==> config.mk <==
export PLATFORM = asap7
export DESIGN_NAME = axi_gp_regs_slave
export DESIGN_NICKNAME = d
export VERILOG_FILES = /design/src/rtl/axi_gp_regs_slave.sv
export SDC_FILE = /design/constraint.sdc
export NUM_CORES = 1
export LEC_CHECK = 0
export ABC_AREA = 1
export BUFFER_PORTS_ARGS = -buffer_cell BUFx4_ASAP7_75t_R
export CAP_MARGIN = 15
export CORE_MARGIN = 1.5
export CORE_UTILIZATION = 61
export CORNER = BC
export DETAILED_ROUTE_END_ITERATION = 8
export GPL_TIMING_DRIVEN = 1
export PLACE_DENSITY = 0.89
export SETUP_SLACK_MARGIN = 5.0
export SKIP_LAST_GASP = 1
export SLEW_MARGIN = 20
export SYNTH_ARGS = -nofsm -noshare
export SYNTH_HDL_FRONTEND = slang
export SYNTH_SLANG_ARGS = --single-unit
==> constraint.sdc <==
# times in ps, capacitances in fF
create_clock -name ACLK -period 440 [get_ports ACLK]
set_input_delay 88 -clock ACLK [delete_from_list [all_inputs] [get_ports ACLK]]
set_output_delay 88 -clock ACLK [all_outputs]
set_load 5 [all_outputs]
==> src/rtl/axi_gp_regs_slave.sv <==
// axi_gp_regs_slave
//   AXI3 slave that exposes sixteen 32-bit registers in one 64-byte window
//   starting at BASE_ADDR. Registers 0..14 are read/write. Register 15 is
//   read-only and returns stat_in; writes to it are accepted and discarded.
//   The read and write paths are independent state machines. Each beat is
//   treated as one 32-bit word, whatever AxSIZE says. FIXED bursts repeat the
//   same address. INCR and WRAP bursts both step the address by 4 per beat.
//
// Optional feature (compile-time macro AXI_REGS_SLVERR_EN):
//   defined   - beats outside the 64-byte window are dropped on write and
//               return 0 on read. They give SLVERR, per beat on R and per
//               burst on B.
//   undefined - upper address bits are ignored, so A[5:2] always selects the
//               register, and every response is OKAY.
//
// Ports
//   ACLK, ARESETN            clock (rising edge), async active-low reset
//   AR*/R*                   read address / read data channels
//   AW*/W*/B*                write address / write data / write response
//   *LOCK/*CACHE/*PROT/*QOS  accepted and ignored, as are WID and WLAST
//   cfg_out                  live value of register 0
//   stat_in                  value returned when register 15 is read

module axi_gp_regs_slave #(
    parameter logic [31:0] BASE_ADDR = 32'h0
) (
    input  logic        ACLK,
    input  logic        ARESETN,

    input  logic [31:0] ARADDR,
    input  logic        ARVALID,
    output logic        ARREADY,
    input  logic [11:0] ARID,
    input  logic [3:0]  ARLEN,
    input  logic [1:0]  ARBURST,
    input  logic [1:0]  ARSIZE,
    input  logic [1:0]  ARLOCK,
    input  logic [3:0]  ARCACHE,
    input  logic [2:0]  ARPROT,
    input  logic [3:0]  ARQOS,

    output logic [31:0] RDATA,
    output logic        RVALID,
    input  logic        RREADY,
    output logic [11:0] RID,
    output logic        RLAST,
    output logic [1:0]  RRESP,

    input  logic [31:0] AWADDR,
    input  logic        AWVALID,
    output logic        AWREADY,
    input  logic [11:0] AWID,
    input  logic [3:0]  AWLEN,
    input  logic [1:0]  AWBURST,
    input  logic [1:0]  AWSIZE,
    input  logic [1:0]  AWLOCK,
    input  logic [3:0]  AWCACHE,
    input  logic [2:0]  AWPROT,
    input  logic [3:0]  AWQOS,

    input  logic [31:0] WDATA,
    input  logic        WVALID,
    output logic        WREADY,
    input  logic [11:0] WID,
    input  logic        WLAST,
    input  logic [3:0]  WSTRB,

    output logic        BVALID,
    input  logic        BREADY,
    output logic [11:0] BID,
    output logic [1:0]  BRESP,

    output logic [31:0] cfg_out,
    input  logic [31:0] stat_in
);

`ifdef AXI_REGS_SLVERR_EN
    localparam bit SLVERR_EN = 1'b1;
`else
    localparam bit SLVERR_EN = 1'b0;
`endif

    localparam logic [1:0] BURST_FIXED = 2'b00;
    localparam logic [1:0] RESP_OKAY   = 2'b00;
    localparam logic [1:0] RESP_SLVERR = 2'b10;

    typedef enum logic [1:0] {W_IDLE = 2'd0, W_DATA = 2'd1, W_RESP = 2'd2} w_state_e;
    typedef enum logic       {R_IDLE = 1'b0, R_DATA = 1'b1} r_state_e;

    // Without the error feature every address decodes. BASE_ADDR is 64-byte
    // aligned, so (A - BASE_ADDR)[5:2] is the same as A[5:2].
    function automatic logic addr_ok(input logic [31:6] a_hi);
        return !SLVERR_EN || (a_hi == BASE_ADDR[31:6]);
    endfunction

    // These inputs are accepted and have no effect. WLAST is not used because
    // the beat counter marks the end of a write burst.
    logic unused_inputs;
    assign unused_inputs = ^{ARSIZE, AWSIZE, ARLOCK, AWLOCK, ARCACHE, AWCACHE,
                             ARPROT, AWPROT, ARQOS, AWQOS, WID, WLAST,
                             ARADDR[1:0], AWADDR[1:0]};

    // ---------------------------------------------------------------- state
    logic [31:0] regs_q [15];
    logic [31:0] regs_d [15];

    w_state_e    w_state_q, w_state_d;
    logic [31:2] aw_addr_q, aw_addr_d;
    logic [3:0]  w_cnt_q, w_cnt_d;
    logic        w_fixed_q, w_fixed_d;
    logic        w_err_q, w_err_d;
    logic [11:0] bid_q, bid_d;

    r_state_e    r_state_q, r_state_d;
    logic [31:2] ar_addr_q, ar_addr_d;
    logic [3:0]  r_cnt_q, r_cnt_d;
    logic        r_fixed_q, r_fixed_d;
    logic [11:0] rid_q, rid_d;
    logic [31:0] rdata_q, rdata_d;
    logic [1:0]  rresp_q, rresp_d;
    logic        rlast_q, rlast_d;

    logic        r_launch;
    logic [31:2] r_launch_addr;

    always_ff @(posedge ACLK or negedge ARESETN) begin
        if (!ARESETN) begin
            for (int i = 0; i < 15; i++) regs_q[i] <= '0;
            w_state_q <= W_IDLE;
            aw_addr_q <= '0;
            w_cnt_q   <= '0;
            w_fixed_q <= 1'b0;
            w_err_q   <= 1'b0;
            bid_q     <= '0;
            r_state_q <= R_IDLE;
            ar_addr_q <= '0;
            r_cnt_q   <= '0;
            r_fixed_q <= 1'b0;
            rid_q     <= '0;
            rdata_q   <= '0;
            rresp_q   <= RESP_OKAY;
            rlast_q   <= 1'b0;
        end else begin
            regs_q    <= regs_d;
            w_state_q <= w_state_d;
            aw_addr_q <= aw_addr_d;
            w_cnt_q   <= w_cnt_d;
            w_fixed_q <= w_fixed_d;
            w_err_q   <= w_err_d;
            bid_q     <= bid_d;
            r_state_q <= r_state_d;
            ar_addr_q <= ar_addr_d;
            r_cnt_q   <= r_cnt_d;
            r_fixed_q <= r_fixed_d;
            rid_q     <= rid_d;
            rdata_q   <= rdata_d;
            rresp_q   <= rresp_d;
            rlast_q   <= rlast_d;
        end
    end

    // ------------------------------------------------- write next state
    // w_cnt_q is the number of beats still to come after the current one.
    always_comb begin
        w_state_d = w_state_q;
        aw_addr_d = aw_addr_q;
        w_cnt_d   = w_cnt_q;
        w_fixed_d = w_fixed_q;
        w_err_d   = w_err_q;
        bid_d     = bid_q;
        regs_d    = regs_q;
        case (w_state_q)
            W_IDLE: begin
                if (AWVALID) begin
                    aw_addr_d = AWADDR[31:2];
                    bid_d     = AWID;
                    w_cnt_d   = AWLEN;
                    w_fixed_d = (AWBURST == BURST_FIXED);
                    w_err_d   = 1'b0;
                    w_state_d = W_DATA;
                end
            end
            W_DATA: begin
                if (WVALID) begin
                    if (addr_ok(aw_addr_q[31:6])) begin
                        // The loop stops at 14, so a write to register 15
                        // matches no entry and is dropped.
                        for (int i = 0; i < 15; i++) begin
                            if (aw_addr_q[5:2] == 4'(i)) begin
                                for (int b = 0; b < 4; b++) begin
                                    if (WSTRB[b]) regs_d[i][8*b +: 8] = WDATA[8*b +: 8];
                                end
                            end
                        end
                    end else begin
                        w_err_d = 1'b1;
                    end
                    if (!w_fixed_q) aw_addr_d = aw_addr_q + 30'd1;
                    if (w_cnt_q == 4'd0) w_state_d = W_RESP;
                    else                 w_cnt_d   = w_cnt_q - 4'd1;
                end
            end
            W_RESP: begin
                if (BREADY) w_state_d = W_IDLE;
            end
            default: w_state_d = W_IDLE;
        endcase
    end

    // ---------------------------------------------------- write outputs
    always_comb begin
        AWREADY = ARESETN && (w_state_q == W_IDLE);
        WREADY  = (w_state_q == W_DATA);
        BVALID  = (w_state_q == W_RESP);
        BRESP   = (BVALID && w_err_q) ? RESP_SLVERR : RESP_OKAY;
        BID     = bid_q;
    end

    // -------------------------------------------------- read next state
    // The data for a beat is captured into rdata_q on the edge that launches
    // that beat. A write landing in regs_q on the same edge is not seen until
    // a later beat.
    always_comb begin
        r_state_d     = r_state_q;
        ar_addr_d     = ar_addr_q;
        r_cnt_d       = r_cnt_q;
        r_fixed_d     = r_fixed_q;
        rid_d         = rid_q;
        rdata_d       = rdata_q;
        rresp_d       = rresp_q;
        rlast_d       = rlast_q;
        r_launch      = 1'b0;
        r_launch_addr = ar_addr_q;
        case (r_state_q)
            R_IDLE: begin
                if (ARVALID) begin
                    r_launch      = 1'b1;
                    r_launch_addr = ARADDR[31:2];
                    rid_d         = ARID;
                    r_cnt_d       = ARLEN;
                    r_fixed_d     = (ARBURST == BURST_FIXED);
                    r_state_d     = R_DATA;
                end
            end
            R_DATA: begin
                if (RREADY) begin
                    if (r_cnt_q == 4'd0) begin
                        r_state_d = R_IDLE;
                        rlast_d   = 1'b0;
                    end else begin
                        r_launch      = 1'b1;
                        r_launch_addr = r_fixed_q ? ar_addr_q : ar_addr_q + 30'd1;
                        r_cnt_d       = r_cnt_q - 4'd1;
                    end
                end
            end
            default: r_state_d = R_IDLE;
        endcase

        if (r_launch) begin
            ar_addr_d = r_launch_addr;
            rlast_d   = (r_cnt_d == 4'd0);
            rdata_d   = '0;
            rresp_d   = RESP_SLVERR;
            if (addr_ok(r_launch_addr[31:6])) begin
                rresp_d = RESP_OKAY;
                if (r_launch_addr[5:2] == 4'd15) rdata_d = stat_in;
                for (int i = 0; i < 15; i++) begin
                    if (r_launch_addr[5:2] == 4'(i)) rdata_d = regs_q[i];
                end
            end
        end
    end

    // ----------------------------------------------------- read outputs
    always_comb begin
        ARREADY = ARESETN && (r_state_q == R_IDLE);
        RVALID  = (r_state_q == R_DATA);
        RDATA   = rdata_q;
        RRESP   = rresp_q;
        RID     = rid_q;
        RLAST   = rlast_q;
        cfg_out = regs_q[0];
    end

endmodule

==> asap7_excerpts/config.mk <==
# From asap7/config.mk (excerpt)
# A value set with ?= is a default, which the design's own settings replace.
export DONT_USE_CELLS          = *x1p*_ASAP7* *xp*_ASAP7*
export DONT_USE_CELLS          += SDF* ICG*
export MIN_ROUTING_LAYER       ?= M2
export MIN_CLK_ROUTING_LAYER   ?= M4
export MAX_ROUTING_LAYER       ?= M7
==> asap7_excerpts/tech.lef <==
# From asap7/lef/asap7_tech_1x_201209.lef (excerpt)
LAYER M1
  TYPE ROUTING ;
  DIRECTION VERTICAL ;
  PITCH 0.036 ;
  WIDTH 0.018 ;
END M1
LAYER M2
  TYPE ROUTING ;
  DIRECTION HORIZONTAL ;
  WIDTH 0.018 ;
  PITCH 0.045 0.036 ;
END M2
LAYER M3
  TYPE ROUTING ;
  DIRECTION VERTICAL ;
  PITCH 0.036 ;
  WIDTH 0.018 ;
END M3
LAYER M4
  TYPE ROUTING ;
  DIRECTION HORIZONTAL ;
  PITCH 0.048 ;
  WIDTH 0.024 ;
END M4
LAYER M5
  TYPE ROUTING ;
  DIRECTION VERTICAL ;
  PITCH 0.048 ;
  WIDTH 0.024 ;
END M5
LAYER M6
  TYPE ROUTING ;
  DIRECTION HORIZONTAL ;
  PITCH 0.064 ;
  WIDTH 0.032 ;
END M6
LAYER M7
  TYPE ROUTING ;
  DIRECTION VERTICAL ;
  PITCH 0.064 ;
  WIDTH 0.032 ;
  TYPE ROUTING ;
  DIRECTION VERTICAL ;
END M7
# From asap7/lef/asap7sc7p5t_28_R_1x_220121a.lef (excerpt)
SITE asap7sc7p5t
  CLASS CORE ;
  SIZE 0.054 BY 0.270 ;
END asap7sc7p5t
==> asap7_excerpts/setRC.tcl <==
# From asap7/setRC.tcl (excerpt)
# kohm/um and fF/um, for estimates until the routed wires are extracted.
set_layer_rc -layer M2 -resistance 4.62311E-02 -capacitance 1.84542E-01
set_layer_rc -layer M3 -resistance 3.63251E-02 -capacitance 1.53955E-01
set_layer_rc -layer M4 -resistance 2.03083E-02 -capacitance 1.89434E-01
set_layer_rc -layer M5 -resistance 1.93005E-02 -capacitance 1.71593E-01
set_layer_rc -layer M6 -resistance 1.18619E-02 -capacitance 1.76146E-01
set_layer_rc -layer M7 -resistance 1.25311E-02 -capacitance 1.47030E-01
set_wire_rc -signal -resistance 3.23151E-02 -capacitance 1.73323E-01
set_wire_rc -clock -resistance 5.13971E-02 -capacitance 1.44549E-01
==> asap7_excerpts/cells.lib <==
/* Parts of the Liberty data used for synthesis and timing (excerpt, values as in the source). It
   holds, for a selection of cell families, the type with the most instances after synthesis (run
   1). It also covers part of the worst setup path after synthesis (run 1). Some of that path's arcs
   have their delay table, in full. The other tables are samples, cut to their first index points.
   Units and nominal conditions, the same in each file, are given once. Other cells, attributes and
   tables are omitted. */
/* asap7/lib/NLDM/asap7sc7p5t_INVBUF_RVT_FF_nldm_220122.lib.gz */
library (asap7sc7p5t_INVBUF_RVT_FF_nldm_211120) {
  delay_model : table_lookup;
  capacitive_load_unit (1,ff);
  leakage_power_unit : "1pW";
  time_unit : "1ps";
  voltage_unit : "1V";
  nom_temperature : 0;
  nom_voltage : 0.77;
  operating_conditions (PVT_0P77V_0C) {
    process : 1;
    temperature : 0;
    voltage : 0.77;
  }
  cell (INVx1_ASAP7_75t_R) {
    area : 0.04374;
    leakage_power () {
      value : 32.6162;
    }
    pin (Y) {
      direction : output;
      function : "!A";
    }
    pin (A) {
      direction : input;
      capacitance : 0.683716;
      rise_capacitance : 0.683678;
      fall_capacitance : 0.683716;
    }
  }
}
/* asap7/lib/NLDM/asap7sc7p5t_OA_RVT_FF_nldm_211120.lib.gz */
library (asap7sc7p5t_OA_RVT_FF_nldm_211120) {
  lu_table_template (delay_template_7x7_x1) {
    variable_1 : input_net_transition;
    variable_2 : total_output_net_capacitance;
  }
  cell (OAI21x1_ASAP7_75t_R) {
    area : 0.11664;
    pin (Y) {
      direction : output;
      function : "(!A1 * !A2) + (!B)";
      timing () {
        related_pin : "A2";
        timing_sense : negative_unate;
        timing_type : combinational;
        cell_fall (delay_template_7x7_x1) {
          index_1 ("5, 10, 20, 40, 80, 160, 320");
          index_2 ("0.72, 1.44, 2.88, 5.76, 11.52, 23.04, 46.08");
          values ( \
            "6.1407, 7.62529, 10.5357, 16.291, 27.7669, 50.6991, 96.5487", \
            "7.03989, 8.62288, 11.5487, 17.3292, 28.7951, 51.7664, 97.5718", \
            "8.36556, 10.1542, 13.3661, 19.3591, 30.8321, 53.7934, 99.5353", \
            "10.1684, 12.3779, 16.1787, 22.8269, 34.9538, 57.8568, 103.512", \
            "12.2802, 15.118, 19.957, 28.0669, 41.8763, 65.9036, 111.606", \
            "14.4928, 18.3007, 24.6923, 35.2034, 52.0272, 79.6169, 127.832", \
            "16.2646, 21.3055, 29.7408, 43.5864, 65.4117, 99.0525, 155.253" \
          );
        }
      }
    }
    pin (A1) {
      direction : input;
      capacitance : 1.23921;
      rise_capacitance : 1.23921;
      fall_capacitance : 1.22492;
    }
    pin (A2) {
      direction : input;
      capacitance : 1.07892;
      rise_capacitance : 1.07761;
      fall_capacitance : 1.07892;
    }
    pin (B) {
      direction : input;
      capacitance : 1.37889;
      rise_capacitance : 1.37827;
      fall_capacitance : 1.37889;
    }
  }
}
/* asap7/lib/NLDM/asap7sc7p5t_SIMPLE_RVT_FF_nldm_211120.lib.gz */
library (asap7sc7p5t_SIMPLE_RVT_FF_nldm_250407) {
  lu_table_template (delay_template_7x7) {
    variable_1 : input_net_transition;
    variable_2 : total_output_net_capacitance;
  }
  power_lut_template (power_template_7x7) {
    variable_1 : input_transition_time;
    variable_2 : total_output_net_capacitance;
  }
  cell (NAND2x1_ASAP7_75t_R) {
    area : 0.08748;
    cell_leakage_power : 73.0228;
    leakage_power () {
      value : 73.0228;
    }
    pin (Y) {
      direction : output;
      function : "(!A) + (!B)";
      internal_power () {
        related_pin : "B";
        rise_power (power_template_7x7) {
          index_1 ("5, 10");
          index_2 ("0.72, 1.44");
          values ( \
            "0.258992, 0.283162", \
            "0.236216, 0.257186" \
          );
        }
      }
    }
    pin (A) {
      direction : input;
      capacitance : 1.07898;
      rise_capacitance : 1.07898;
      fall_capacitance : 1.04531;
    }
    pin (B) {
      direction : input;
      capacitance : 1.08055;
      rise_capacitance : 1.07894;
      fall_capacitance : 1.08055;
    }
  }
  cell (NOR2x1_ASAP7_75t_R) {
    area : 0.08748;
    cell_leakage_power : 45.8729;
    leakage_power () {
      value : 45.8729;
    }
    pin (Y) {
      direction : output;
      function : "(!A * !B)";
    }
    pin (A) {
      direction : input;
      capacitance : 1.08944;
      rise_capacitance : 1.05275;
      fall_capacitance : 1.08944;
    }
    pin (B) {
      direction : input;
      capacitance : 1.10419;
      rise_capacitance : 1.10419;
      fall_capacitance : 1.10223;
    }
  }
  cell (NOR3x1_ASAP7_75t_R) {
    area : 0.16038;
    pin (Y) {
      direction : output;
      function : "(!A * !B * !C)";
      timing () {
        related_pin : "A";
        timing_sense : negative_unate;
        timing_type : combinational;
        cell_fall (delay_template_7x7) {
          index_1 ("5, 10, 20, 40, 80, 160, 320");
          index_2 ("0.72, 1.44, 2.88, 5.76, 11.52, 23.04, 46.08");
          values ( \
            "6.64539, 8.54189, 12.102, 18.9359, 32.3683, 59.0519, 112.396", \
            "8.08031, 9.97993, 13.5747, 20.4699, 33.9674, 60.7125, 114.046", \
            "9.96783, 12.4951, 16.6124, 23.555, 37.1067, 63.9115, 117.284", \
            "12.5634, 15.8204, 21.1635, 29.624, 43.4832, 70.3211, 123.754", \
            "16.1523, 20.3551, 27.2455, 38.3558, 55.5617, 83.2563, 136.694", \
            "21.3003, 26.7882, 35.8164, 50.3136, 72.8311, 107.379, 162.692", \
            "28.6652, 35.8635, 47.7499, 66.5105, 96.0419, 141.553, 210.982" \
          );
        }
      }
    }
    pin (A) {
      direction : input;
      capacitance : 1.43523;
      rise_capacitance : 1.43523;
      fall_capacitance : 1.43052;
    }
    pin (B) {
      direction : input;
      capacitance : 1.39649;
      rise_capacitance : 1.34722;
      fall_capacitance : 1.39649;
    }
    pin (C) {
      direction : input;
      capacitance : 1.3572;
      rise_capacitance : 1.30257;
      fall_capacitance : 1.3572;
    }
  }
}
/* asap7/lib/NLDM/asap7sc7p5t_SEQ_RVT_FF_nldm_220123.lib */
library (asap7sc7p5t_SEQ_RVT_FF_nldm_220123) {
  power_lut_template (passive_power_template_7x1) {
    variable_1 : input_transition_time;
  }
  cell (DFFASRHQNx1_ASAP7_75t_R) {
    area : 0.37908;
    leakage_power () {
      value : 190.671;
    }
    pin (QN) {
      direction : output;
      function : "IQN";
    }
    pin (CLK) {
      direction : input;
      capacitance : 0.503152;
      rise_capacitance : 0.503152;
      fall_capacitance : 0.502958;
      internal_power () {
        when : "(!D * !RESETN * !SETN * !QN)";
        rise_power (passive_power_template_7x1) {
          index_1 ("5, 10, 20");
          values ( \
            "0.3345, 0.32966, 0.324972" \
          );
        }
      }
    }
    pin (D) {
      direction : input;
      capacitance : 0.623429;
      rise_capacitance : 0.623429;
      fall_capacitance : 0.620511;
    }
    pin (RESETN) {
      direction : input;
      capacitance : 0.802909;
      rise_capacitance : 0.802909;
      fall_capacitance : 0.800303;
    }
    pin (SETN) {
      direction : input;
      capacitance : 1.16446;
      rise_capacitance : 1.16211;
      fall_capacitance : 1.16446;
    }
    ff (IQN,IQNN) {
      clear : "!SETN";
      clocked_on : "CLK";
      next_state : "!D";
      preset : "!RESETN";
    }
  }
}
Word level (Yosys, flattened, before mapping). Cells that the tools add are included.

Flip-flop bits (word level): 610. Output and inout bits: 98.

Equal/unequal tests: 41. Bitwise operators: 1. Reduce and logical (&&, ||, !) cells: 81. Mux-type cells: 48. Add/subtract/negate cells: 4.

Operators by type and width (count): 32-bit two-way mux (16); 4-bit AND reduction (63); 30-bit two-way mux (7); 30-bit case mux with 2 select lines (2); 30-bit by 1-bit adder with 30-bit output (second input constant) (2); 4-bit equality test (second input constant) (15); 4-bit by 3-bit equality test with 1-bit output (second input constant) (8); 4-bit two-way mux (6); 4-bit logical NOT (5); 4-bit by 2-bit equality test with 1-bit output (second input constant) (4); 2-bit != test (second input constant) (8); 4-bit case mux with 2 select lines (2); 4-bit by 1-bit equality test with 1-bit output (second input constant) (2); 1-bit two-way mux (8); 2-bit two-way mux (4); 2-bit nonzero test (4); 4-bit by 1-bit subtractor with 4-bit output (second input constant) (2); 2-bit logical NOT (3); 2-bit case mux with 3 select lines (1); 5-bit AND reduction (1); 2-bit by 1-bit != test with 1-bit output (second input constant) (2); 1-bit case mux with 2 select lines (2); 2-bit AND reduction (2); 3-bit AND reduction (1); other kinds (4) (5).

Longest topological paths before layout. Gate-level depths: netlist (run 1).

Depth in word-level cells: 22. Depth in mapped cells: 19. Depth with buffers taken out: 16.

Worst setup path before layout (run 1). No wires, ideal clock.

Path kind: input to register. Start: input port RREADY. End: register rdata_q[20], in the netlist RDATA[20]. Setup time: 15.1 ps. Data required time: 424.9 ps. Buffers on the path: 3. Data arrival time: 338.8 ps. Stages on the path: 16. Setup slack: 86.1 ps. Cell sequence: BUFx3 -> AND2x2 -> OAI21x1 -> OAI21x1 -> NAND2x1 -> OAI21x1 -> NAND2x2 -> BUFx3 -> BUFx3 -> NOR3x1 -> NOR3x1 -> NAND2x1 -> AOI21x1 -> AOI21x1 -> OAI21x1 -> AOI21x1.

Word-level cells in the longest chain between the ends: 19. Elaborated cells between the ends (all ways): 36. Classes of those cells: eq/ne: 15; mux: 20; reduce/logical: 1.

Ends and longest elaborated chain: from (decl) (RTL line 44) `input logic RREADY,`; 30-bit two-way mux (RTL line 246) `if (RREADY) begin`; 30-bit case mux with 2 select lines (RTL line 234) `case (r_state_q)`; 4-bit equality test (RTL line 267) `if (r_launch_addr[5:2] == 4'd15) rdata_d = stat_in;`; 32-bit two-way mux (RTL line 267); 32-bit two-way mux (15 in series) (RTL line 269) `if (r_launch_addr[5:2] == 4'(i)) rdata_d = regs_q[i];`; to (signal assigned) (RTL line 156) `rdata_q <= rdata_d;`; to (decl) (RTL line 119) `logic [31:0] rdata_q, rdata_d;`.

Several ways; a longest one is shown, not always the timed one. The select of a mux whose other input is x is not followed. A chain may end at the register's enable or synchronous reset.

Worst setup path after layout (run 1).
Start: register ar_addr_q[2] (netlist name). End: register rdata_q[7], in the netlist RDATA[7].

Word-level cells in the longest chain between the ends: 22. Elaborated cells between the ends (all ways): 38. Classes of those cells: add/sub: 1; eq/ne: 15; mux: 21; reduce/logical: 1.

Ends and longest elaborated chain: from (decl) (RTL line 115) `logic [31:2] ar_addr_q, ar_addr_d;`; from (signal assigned) (RTL line 152) `ar_addr_q <= ar_addr_d;`; 30-bit by 1-bit adder with 30-bit output (RTL line 252) `r_launch_addr = r_fixed_q ? ar_addr_q : ar_addr_q + 30'd1;`; 30-bit two-way mux (RTL line 252); 30-bit two-way mux (RTL line 247) `if (r_cnt_q == 4'd0) begin`; 30-bit two-way mux (RTL line 246); 30-bit case mux with 2 select lines * (RTL line 234); 4-bit equality test (RTL line 267); 32-bit two-way mux (RTL line 267); 32-bit two-way mux (14 in series) (RTL line 269); 32-bit two-way mux * (RTL line 269).

Mark *: on every way between the ends. The rest lies on a longest branch, timed or not. The select of a mux whose other input is x is not followed.

Cells and area after synthesis (run 1), for the excerpt's cell types.
Cells by type: DFFASRHQNx1 (count 558, total area 211.527 um^2); NAND2x1 (count 477, total area 41.728 um^2); INVx1 (count 407, total area 17.802 um^2); NOR2x1 (count 369, total area 32.280 um^2); NOR3x1 (count 127, total area 20.368 um^2); OAI21x1 (count 78, total area 9.098 um^2); other types (29) (count 1225, total area 118.958 um^2); total (count 3241, total area 451.761 um^2).

Cell delays on the worst setup path before layout (run 1). No wires, ideal clock.

Path kind: input to register. Arrival at the input port: 88.0 ps.

Arcs: BUFx3 (timing arc A to Y, edges rise to rise, input slew 0.0 ps, load capacitance 5.25 fF, cell delay 14.2 ps, output arrival 102.2 ps); AND2x2 (timing arc B to Y, edges rise to rise, input slew 13.6 ps, load capacitance 1.38 fF, cell delay 16.9 ps, output arrival 119.0 ps); OAI21x1 (timing arc B to Y, edges rise to fall, input slew 8.6 ps, load capacitance 6.51 fF, cell delay 19.3 ps, output arrival 138.3 ps); OAI21x1 (timing arc A2 to Y, edges fall to rise, input slew 34.9 ps, load capacitance 2.41 fF, cell delay 18.2 ps, output arrival 156.4 ps); NAND2x1 (timing arc B to Y, edges rise to fall, input slew 23.8 ps, load capacitance 1.08 fF, cell delay 9.1 ps, output arrival 165.5 ps); OAI21x1 (timing arc A2 to Y, edges fall to rise, input slew 11.8 ps, load capacitance 8.45 fF, cell delay 29.0 ps, output arrival 194.6 ps); NAND2x2 (timing arc B to Y, edges rise to fall, input slew 53.9 ps, load capacitance 3.58 fF, cell delay 14.7 ps, output arrival 209.2 ps); BUFx3 (timing arc A to Y, edges fall to fall, input slew 20.1 ps, load capacitance 13.24 fF, cell delay 27.4 ps, output arrival 236.6 ps); BUFx3 (timing arc A to Y, edges fall to fall, input slew 24.9 ps, load capacitance 13.96 fF, cell delay 29.1 ps, output arrival 265.8 ps); NOR3x1 (timing arc B to Y, edges fall to rise, input slew 26.2 ps, load capacitance 1.44 fF, cell delay 14.2 ps, output arrival 280.0 ps); NOR3x1 (timing arc A to Y, edges rise to fall, input slew 21.5 ps, load capacitance 1.05 fF, cell delay 11.3 ps, output arrival 291.3 ps); NAND2x1 (timing arc A to Y, edges fall to rise, input slew 16.2 ps, load capacitance 1.09 fF, cell delay 12.3 ps, output arrival 303.6 ps); AOI21x1 (timing arc A2 to Y, edges rise to fall, input slew 13.8 ps, load capacitance 1.09 fF, cell delay 8.3 ps, output arrival 311.9 ps); AOI21x1 (timing arc A2 to Y, edges fall to rise, input slew 11.9 ps, load capacitance 1.08 fF, cell delay 10.1 ps, output arrival 322.0 ps); OAI21x1 (timing arc A2 to Y, edges rise to fall, input slew 12.6 ps, load capacitance 1.09 fF, cell delay 8.2 ps, output arrival 330.2 ps); AOI21x1 (timing arc A2 to Y, edges fall to rise, input slew 10.3 ps, load capacitance 0.62 fF, cell delay 8.6 ps, output arrival 338.8 ps).

Data arrival time: 338.8 ps. Data required time: 424.9 ps. Setup slack: 86.1 ps.

==> flow_metrics.tcl, run 1 <==
set metrics [dict create \
    status "complete, no violations" \
    clkSinkCount 558 \
    finalHoldViolCount 0 \
    antenna_cells 0 \
    dp_slack_ps 22.57 \
    synth_area_leaders "DFFASRHQNx1 47%, NAND2x1 9.2%, NOR2x1 7.1%" \
    ir_drop_uv 14060 \
    h-tree-depth 1 \
    required_ps 499 \
    multi_input_area_um2 205.9 \
    drt_pass1_iterations 4 \
    final_cell_mix "558 x DFFASRHQNx1, 558 x TIEHIx1, 477 x NAND2x1" \
    portBuffers 212 \
    synth.avg_cell_area_um2 0.1394 \
    power_density_nw_per_um2 20680 \
    cts.clk_slew.worst_paths_ps 16 \
    cp_max_fo 34 \
    dieWidth_um 30.21 \
    nNetsFinal 4098 \
    numCtsBuffers 29 \
    ant_nets 0 \
    wl_mm 9.820 \
    synth_cells 3241 \
    fmax_mhz 2493 \
    hp-class "in2async" \
    fin_crit_sh_pct 91.15 \
    viasPerCell 7.441 \
    cts_root_buf "BUFx8" \
    die_area_um2 912.8 \
    die_h_um 30.21 \
    setup_tns_ps 0 \
    dr_total_vias 30910 \
    initial_utilization_pct 61.60 \
    worstMarginPinSlew_ps 286.2 \
    clk_latency_ps 82 \
    grt_pass1_wl_mm 15.10 \
    grt_pass1_vias 27100 \
    route.detailed.drc 0 \
    synth_top_area_share_pct 46.82 \
    cts_setup_buffers 0 \
    synth_cell_types 35 \
    max-cap-violations 0 \
    grt_max_degree 267 \
    core_um2 733.4 \
    groute.usage.overall_pct 12.57 \
    cts_resized 0 \
    cts_tree "done" \
    ys_ff_latch 558 \
    post-route-min-period_ps 401.1 \
    finalWorstSetupSlack_ps 38.93 \
    critPathLaunchType "flip-flop" \
    endpoint_kind "flip-flop" \
    clk_path_buf_depth 3 \
    area_growth_syn_to_layout_pct 12.41 \
    dp.final_hpwl_mm 7.214 \
    leakage_nw 247.2 \
    drt_iter0_markers 856 \
    fp-row-count 100 \
    ios 316 \
    drv_slew 0 \
    seq_area_frac_synth_pct 46.82 \
    regArea_um2 211.5 \
    worstPathArrival_ps 460 \
    critical_path_class "reg2reg" \
    gr-total-overflow 0 \
    fill_cells 3544 \
    netlist.top_cell.by_area "DFFASRHQNx1" \
    yosysWarnings 1 \
    place.gp.congestion 0.5843 \
    fin_skew_ps 10.62 \
    syn_area_um2 451.8 \
    timing.hold.ws_ps 7.070 \
    relSlewSlack_pct 10.56 \
    cts_hold_buf 0 \
    rsz0062_at_grt "no" \
    setup_viol 0 \
    drive_gt1_share_pct 17.73 \
    wl_per_cell_um 2.364 \
]
[final cells by class]
cell class | instances | share of cell area, %
clock inverters | 13 | 0.2842
flip-flops and latches | 558 | 41.65
tie cells | 562 | 4.841
clock buffers | 41 | 2.133
well taps | 251 | 1.441
inverters | 411 | 3.551
repair buffers | 263 | 5.555
multi-input cells | 2055 | 40.54
[metal layers]
layer | wire length, um | track usage, % | up-vias | part of all wire [%]
M1 | - | - | 11040 | -
M2 | 3194 | 31.95 | 16890 | 33
M3 | 4667 | 24.46 | 2780 | 48
M4 | 1723 | 3.613 | 197 | 18
M5 | 235 | 2.049 | 0 | 2.4
M6 | 0 | 0 | 0 | 0
M7 | 0 | 0 | - | 0
[worst max-delay path, cell delays in order, from the launching register on]
cell and delay, ps:
DFFASRHQNx1 64, NOR2x2 21, NAND2x2 15, INVx1 10, NAND3x1 18, INVx1 10
OAI21x1 34, NAND2x2 34, BUFx24 33, NOR3x1 21, NOR3x1 19, NAND2x1 16
AOI21x1 10, AOI21x1 13, OAI21x1 10, AOI21x1 9
[per-stage QoR]
step           utilization [%]  power, mW  instance area, um^2  instances
2_1_floorplan                -      8.146                476.3       3801
3_3_place_gp             67.47      9.011                494.8       4098
3_5_place_dp             67.47      9.086                494.8       4098
4_1_cts                  69.14      10.48                507.1       4152
5_1_grt                  69.25      10.80                507.8       4154
6_report                 69.25      10.50                507.8       4154
[sequential cells by signal, summed over array words and instances (netlist names)]
register   cells
RVALID         1
BID           12
RDATA         32
RLAST          1
w_state_q      2
aw_addr_q      4
ar_addr_q      4
regs_q       448
r_fixed_q      1
w_fixed_q      1
RID           12
r_cnt_q        4
w_cnt_q        4
cfg_out       32
[cells in the mapped netlist (all sizes together)]
master,number
NAND2,483
AOI22,12
AO21,346
OA211,3
NOR3,127
INV,411
BUF,215
AND5,17
AND2,60
OR2,1
AND4,4
OAI21,78
OA21,292
XOR2,1
AOI21,107
OR4,1
DFFASRHQN,558
NOR2,372
OR3,1
NAND3,63
AO22,3
AO32,3
TIEHI,1
OA22,5
AND3,74
TIELO,1
AOI211,1
OAI22,1
[worst paths after layout]
kind | start | end | slack (ps) | cells past startpoint
setup / recovery | ar_addr_q[2] | RDATA[7] | 39 | 15
max in group asynchronous | ARESETN | cfg_out[27] | 167 | 4
setup reg to reg | ar_addr_q[2] | RDATA[7] | 39 | 15
hold reg to reg | r_fixed_q | r_fixed_q | 42 | 1
min in group ACLK | AWID[5] | BID[5] | 21 | 2
hold / removal | ARESETN | RDATA[3] | 7 | 1
[cell families after synthesis]
group,after synthesis,share of synthesized area [%]
compound gates,851,18.93
xor+xnor,1,0.03550
buf+inv,626,7.584
flops,558,46.82
other cells,2,0.01936
simple gates,1203,26.60
[power breakdown]
group | internal [mW] | switching (mW)
Combinational | 2.31 | 3.26
Clock | 0.715 | 0.692
Sequential | 3.02 | 0.498
Total | 6.05 | 4.45
No activity file was read; power rests on OpenSTA's default activity.
==> run 2, diff against run 1 <==
CORE_UTILIZATION = 65   (was 61)
PLACE_DENSITY = 0.94   (was 0.89)
clock period = 490 ps   (was 440 ps; I/O delays follow)
==> flow_metrics.tcl, run 2 (synthesis results as in run 1) <==
set metrics [dict create \
    status "complete, no violations" \
    fp-row-count 97 \
    initial_utilization_pct 65.59 \
    p_total_mw 9.399 \
    ff2ff_path_depth 15 \
    critPathLaunchType "flip-flop" \
    drive_gt1_share_pct 17.56 \
    gr-total-overflow 0 \
    m2Wirelength_mm 2.979 \
    r2r-end "RDATA[7]" \
    drv_slew 0 \
    seq_power_share_pct 33.7 \
    cts_root_buf "BUFx8" \
    fin_crit_sh_pct 78.27 \
    die_area_um2 862.2 \
    clk_latency_ps 79 \
    cpMaxStageDelayCell "DFFASRHQNx1" \
    post-route-min-period_ps 383.5 \
    h-tree-depth 1 \
    crit_family "simple AND/OR/NAND/NOR gates" \
    required_ps 550 \
    intPower_mw 5.406 \
    hp-class "in2async" \
    viasPerCell 7.448 \
    switching_share_pct 42.48 \
    drt_pass1_iterations 5 \
    finalHoldViolCount 0 \
    nNetsFinal 4091 \
    relSlewSlack_pct 39.36 \
    route.detailed.drc 0 \
    place.gp.congestion 0.5827 \
    cp_slowest_stage_delay_ps 63 \
    ir_drop_uv 9795 \
    finalWorstSetupSlack_ps 106.5 \
    clk_path_buf_depth 3 \
    groute.usage.overall_pct 13.62 \
    cts_setup_buffers 0 \
    setup_viol 0 \
    fmax_mhz 2607 \
    crit_top_cell "AOI21x1" \
    ant_nets 0 \
    crit_buf_inv 3 \
    worstPathArrival_ps 443 \
    path_cells "NOR2x2 > NAND2x2 > INVx1 > NAND3x1 > INVx1 > OAI21x1 > NAND2x2 > BUFx6f > NOR3x1 > NOR3x1 > NAND2x1 > AOI21x1 > AOI21x1 > OAI21x1 > AOI21x1" \
    final_cell_area_um2 505.8 \
    max-cap-violations 0 \
    fill_cells 3030 \
    core_um2 688.7 \
    dp.final_hpwl_mm 7.307 \
    cts.clk_slew.worst_paths_ps 15 \
    clkSinkCount 558 \
    fin_skew_ps 9.553 \
    antenna_cells 0 \
    die_h_um 29.36 \
    power_density_nw_per_um2 18590 \
    numPlacedInstances 4085 \
    setup_tns_ps 0 \
    p_clk_share_pct 13.6 \
    cp_max_fo 20 \
    grt_pass1_wl_mm 15.28 \
    utilization_pct 73.43 \
    netSwitchingPower_mw 3.993 \
    dr_total_vias 30820 \
    portBuffers 212 \
    wl_m4_mm 1.843 \
    cp.depth 15 \
    timing.hold.ws_ps 27.06 \
    cts_resized 0 \
    startpoint "ar_addr_q[2]" \
    cts_hold_buf 0 \
    wl_per_cell_um 2.397 \
    wl_mm 9.919 \
    final_cell_mix "558 x DFFASRHQNx1, 558 x TIEHIx1, 477 x NAND2x1" \
    grt_pass1_vias 27740 \
    reg2reg_from "ar_addr_q[2]" \
    cts_tree "done" \
    area_growth_syn_to_layout_pct 11.95 \
    r2r_setup_slack_ps 106 \
    ios 316 \
    dp_slack_ps 56.01 \
    numCtsBuffers 29 \
    route.m3.wl_mm 4.841 \
    final_cells 4138 \
    rsz0062_at_grt "no" \
    regMostFlops "regs_q" \
    worstMarginPinSlew_ps 194.0 \
    critical_path_class "reg2reg" \
    endpoint_kind "flip-flop" \
    critPathCapture "RDATA[7]" \
    dieWidth_um 29.36 \
    placed_cell_area_um2 493.4 \
    combPwrFrac_pct 52.8 \
    grt_max_degree 104 \
    leakage_nw 244.9 \
    drt_iter0_markers 831 \
    largest_reg_flops 448 \
]
[run 2: cell types whose count changed in the layout (fill, tap and decap cells not counted), moves of 2 or more]
cell    delta
BUFx12     +3
BUFx24     -3
BUFx3      -2
BUFx8      -2
INVx3      -2
INVx5      -2
[run 2: power by group through the flow]
stage	clock network (mW)	registers [mW]	logic, mW
2_1_floorplan	0	3.14	4.17
3_3_place_gp	0	3.18	4.85
3_5_place_dp	0	3.20	4.91
4_1_cts	1.27	3.16	4.93
5_1_grt	1.32	3.19	5.15
6_report	1.28	3.16	4.96
[run 2: worst min path at each step]
| stage | start | end | slack, ps | depth (start not counted) |
|---|---|---|---|---|
| 5_1_grt | ARESETN | regs_q[32] | 23 | 1 |
| 6_report | ARESETN | regs_q[32] | 27 | 1 |
| 4_1_cts | ARESETN | regs_q[32] | 24 | 1 |
| 3_5_place_dp | w_cnt_q[2] | w_cnt_q[2] | 43 | 1 |
| 3_3_place_gp | w_cnt_q[2] | w_cnt_q[2] | 42 | 1 |
| 2_1_floorplan | w_cnt_q[2] | w_cnt_q[2] | 40 | 1 |
[run 2: final cells by class]
cell class	count	area (um^2)	share of cell area, %
clock buffer	43	11.26	2.226
inverter	411	18.04	3.566
timing repair buffer	256	26.26	5.192
tap	243	7.086	1.401
clock inverter	10	1.123	0.2220
tie	562	24.58	4.860
multi-input combinational	2055	205.9	40.71
sequential	558	211.5	41.82
[run 2: layer usage]
layer	vias up	track usage [%]	part of all wire (%)
M7	-	0	0
M6	0	0	0.091
M5	7	2.209	2.5
M4	202	3.613	19
M3	2944	27.45	49
M2	16640	33.78	30
M1	11030	-	-
==> run 3, diff against run 2 <==
CORE_UTILIZATION = 61   (was 65)
PLACE_DENSITY = 0.89   (was 0.94)
clock period = 365 ps   (was 490 ps; I/O delays follow)
==> flow_metrics.tcl, run 3 (synthesis results as in run 1) <==
set metrics [dict create \
    cp_max_fo 19 \
    regArea_um2 211.5 \
    endpoint_kind "flip-flop" \
    drt_pass1_iterations 4 \
    numCtsBuffers 29 \
    finalWorstSetupSlack_ps 7.914 \
    dr_total_vias 31090 \
    dieWidth_um 30.21 \
    cts.clk_slew.worst_paths_ps 15 \
    grt_max_degree 115 \
    fin_skew_ps 9.309 \
    switching_share_pct 41.83 \
    initial_utilization_pct 61.60 \
    placed_cell_area_um2 501.8 \
    hp-class "in2reg" \
    drive_gt1_share_pct 19.57 \
    cp.depth 17 \
    wl_per_cell_um 2.319 \
    min_path_cells 3 \
    utilization_pct 70.46 \
    power_density_nw_per_um2 25000 \
    critPathLaunchType "flip-flop" \
    critical_path_class "reg2reg" \
    final_cell_mix "558 x DFFASRHQNx1, 558 x TIEHIx1, 477 x NAND2x1" \
    die_area_um2 912.8 \
    fmax_mhz 2800 \
    finalHoldViolCount 0 \
    fin_crit_sh_pct 97.83 \
    dp_slack_ps -2.169 \
    viasPerCell 7.345 \
    worstMarginPinSlew_ps 301.9 \
    antenna_cells 0 \
    post-route-min-period_ps 357.1 \
    nNetsFinal 4178 \
    h-tree-depth 1 \
    clk_path_buf_depth 3 \
    dp.final_hpwl_mm 7.275 \
    m2Wirelength_mm 3.203 \
    required_ps 424 \
    die_h_um 30.21 \
    clkSinkCount 558 \
    portBuffers 212 \
    wl_mm 9.814 \
    ff2ff_path_depth 17 \
    wl_m4_mm 1.723 \
    seq_power_share_pct 32.9 \
    multi_input_area_um2 206.9 \
    max-cap-violations 0 \
    ant_nets 0 \
    route.detailed.drc 0 \
    groute.usage.overall_pct 12.57 \
    setup_viol 0 \
    intPower_mw 7.515 \
    leakage_nw 259.3 \
    relSlewSlack_pct 5.654 \
    largest_reg_flops 448 \
    crit_top_cell "AOI21x1" \
    rsz0062_at_grt "yes" \
    ir_drop_uv 13090 \
    path_cells "NAND2x1 > INVx1 > AOI21x1 > NAND3x1 > INVx1 > OAI21x1 > BUFx3 > NOR2x2 > BUFx10 > NAND3x2 > NAND2x1 > NOR2x1 > NAND2x1 > AOI21x1 > AOI21x1 > OAI21x1 > AOI21x1" \
    status "complete, no violations" \
    core_um2 733.4 \
    regMostFlops "regs_q" \
    gr-total-overflow 0 \
    drt_iter0_markers 788 \
    ios 316 \
    crit_family "simple AND/OR/NAND/NOR gates" \
    p_clk_share_pct 13.4 \
    netSwitchingPower_mw 5.403 \
    clk_latency_ps 78 \
    cts_tree "done" \
    cts_root_buf "BUFx8" \
    grt_pass1_vias 27450 \
    drv_slew 0 \
    fill_cells 3412 \
    fp-row-count 100 \
    grt_pass1_wl_mm 15.15 \
    combPwrFrac_pct 53.8 \
    final_cell_area_um2 516.7 \
    crit_buf_inv 4 \
    route.m3.wl_mm 4.695 \
    worstPathArrival_ps 416 \
    place.gp.congestion 0.5809 \
    area_growth_syn_to_layout_pct 14.38 \
    timing.hold.ws_ps 11.46 \
    cpMaxStageDelayCell "DFFASRHQNx1" \
    cp_slowest_stage_delay_ps 53 \
]
## run 3: tightest hold or removal path, stage by stage
cell,delay (ps)
BUFx4,16
NOR2x1,8
OAI22x1,6
## run 3: what timing repair did
item                                   4_1_cts  5_1_grt
resized for setup                            0       10
hold buffers                                 1        0
setup buffers                                0       10
setup endpoints to repair                    0       24
endpoints found under the hold margin        9        0
## run 3: power by group through the flow
stage,clock (mW),sequential [mW],combinational [mW]
floorplan,0,4.22,5.60
global route,1.79,4.29,7.21
CTS,1.73,4.24,6.81
detailed placement,0,4.29,6.78
global placement,0,4.28,6.71
finish,1.73,4.25,6.94
## run 3: cell type report
cell class,count,share of cell area [%]
clock buffer,46,2.311
inverter,411,3.493
tap,251,1.416
sequential,558,40.93
clock inverter,6,0.09593
multi-input combinational,2055,40.05
tie,562,4.757
timing repair buffer,343,6.947
## run 3: path summary, 6_finish.rpt
kind,startpoint,endpoint,slack (ps)
setup / recovery,r_cnt_q[0],RDATA[4],8
hold / removal,AWLEN[0],w_cnt_q[0],11
setup reg to reg,r_cnt_q[0],RDATA[4],8
hold reg to reg,w_cnt_q[2],w_cnt_q[2],42
max in group asynchronous,ARESETN,regs_q[214],185
min in group asynchronous,ARESETN,regs_q[3],14
## run 3: stage by stage
stage / instances / setup TNS (ps) / total power, mW
2_1_floorplan: 3801 / 0 / 9.820
6_report: 4232 / 0 / 12.92
5_1_grt: 4232 / -29.78 / 13.29
4_1_cts: 4221 / 0 / 12.78
3_5_place_dp: 4168 / -5.187 / 11.07
3_3_place_gp: 4168 / 0 / 10.99
## run 3: per-layer routing
metal	GRT usage, %	up-vias	share of wire [%]
M7	0	-	0
M6	0	0	0.031
M5	1.668	2	1.9
M4	3.721	187	18
M3	24.99	2742	48
M2	31.57	16960	33
M1	-	11190	-
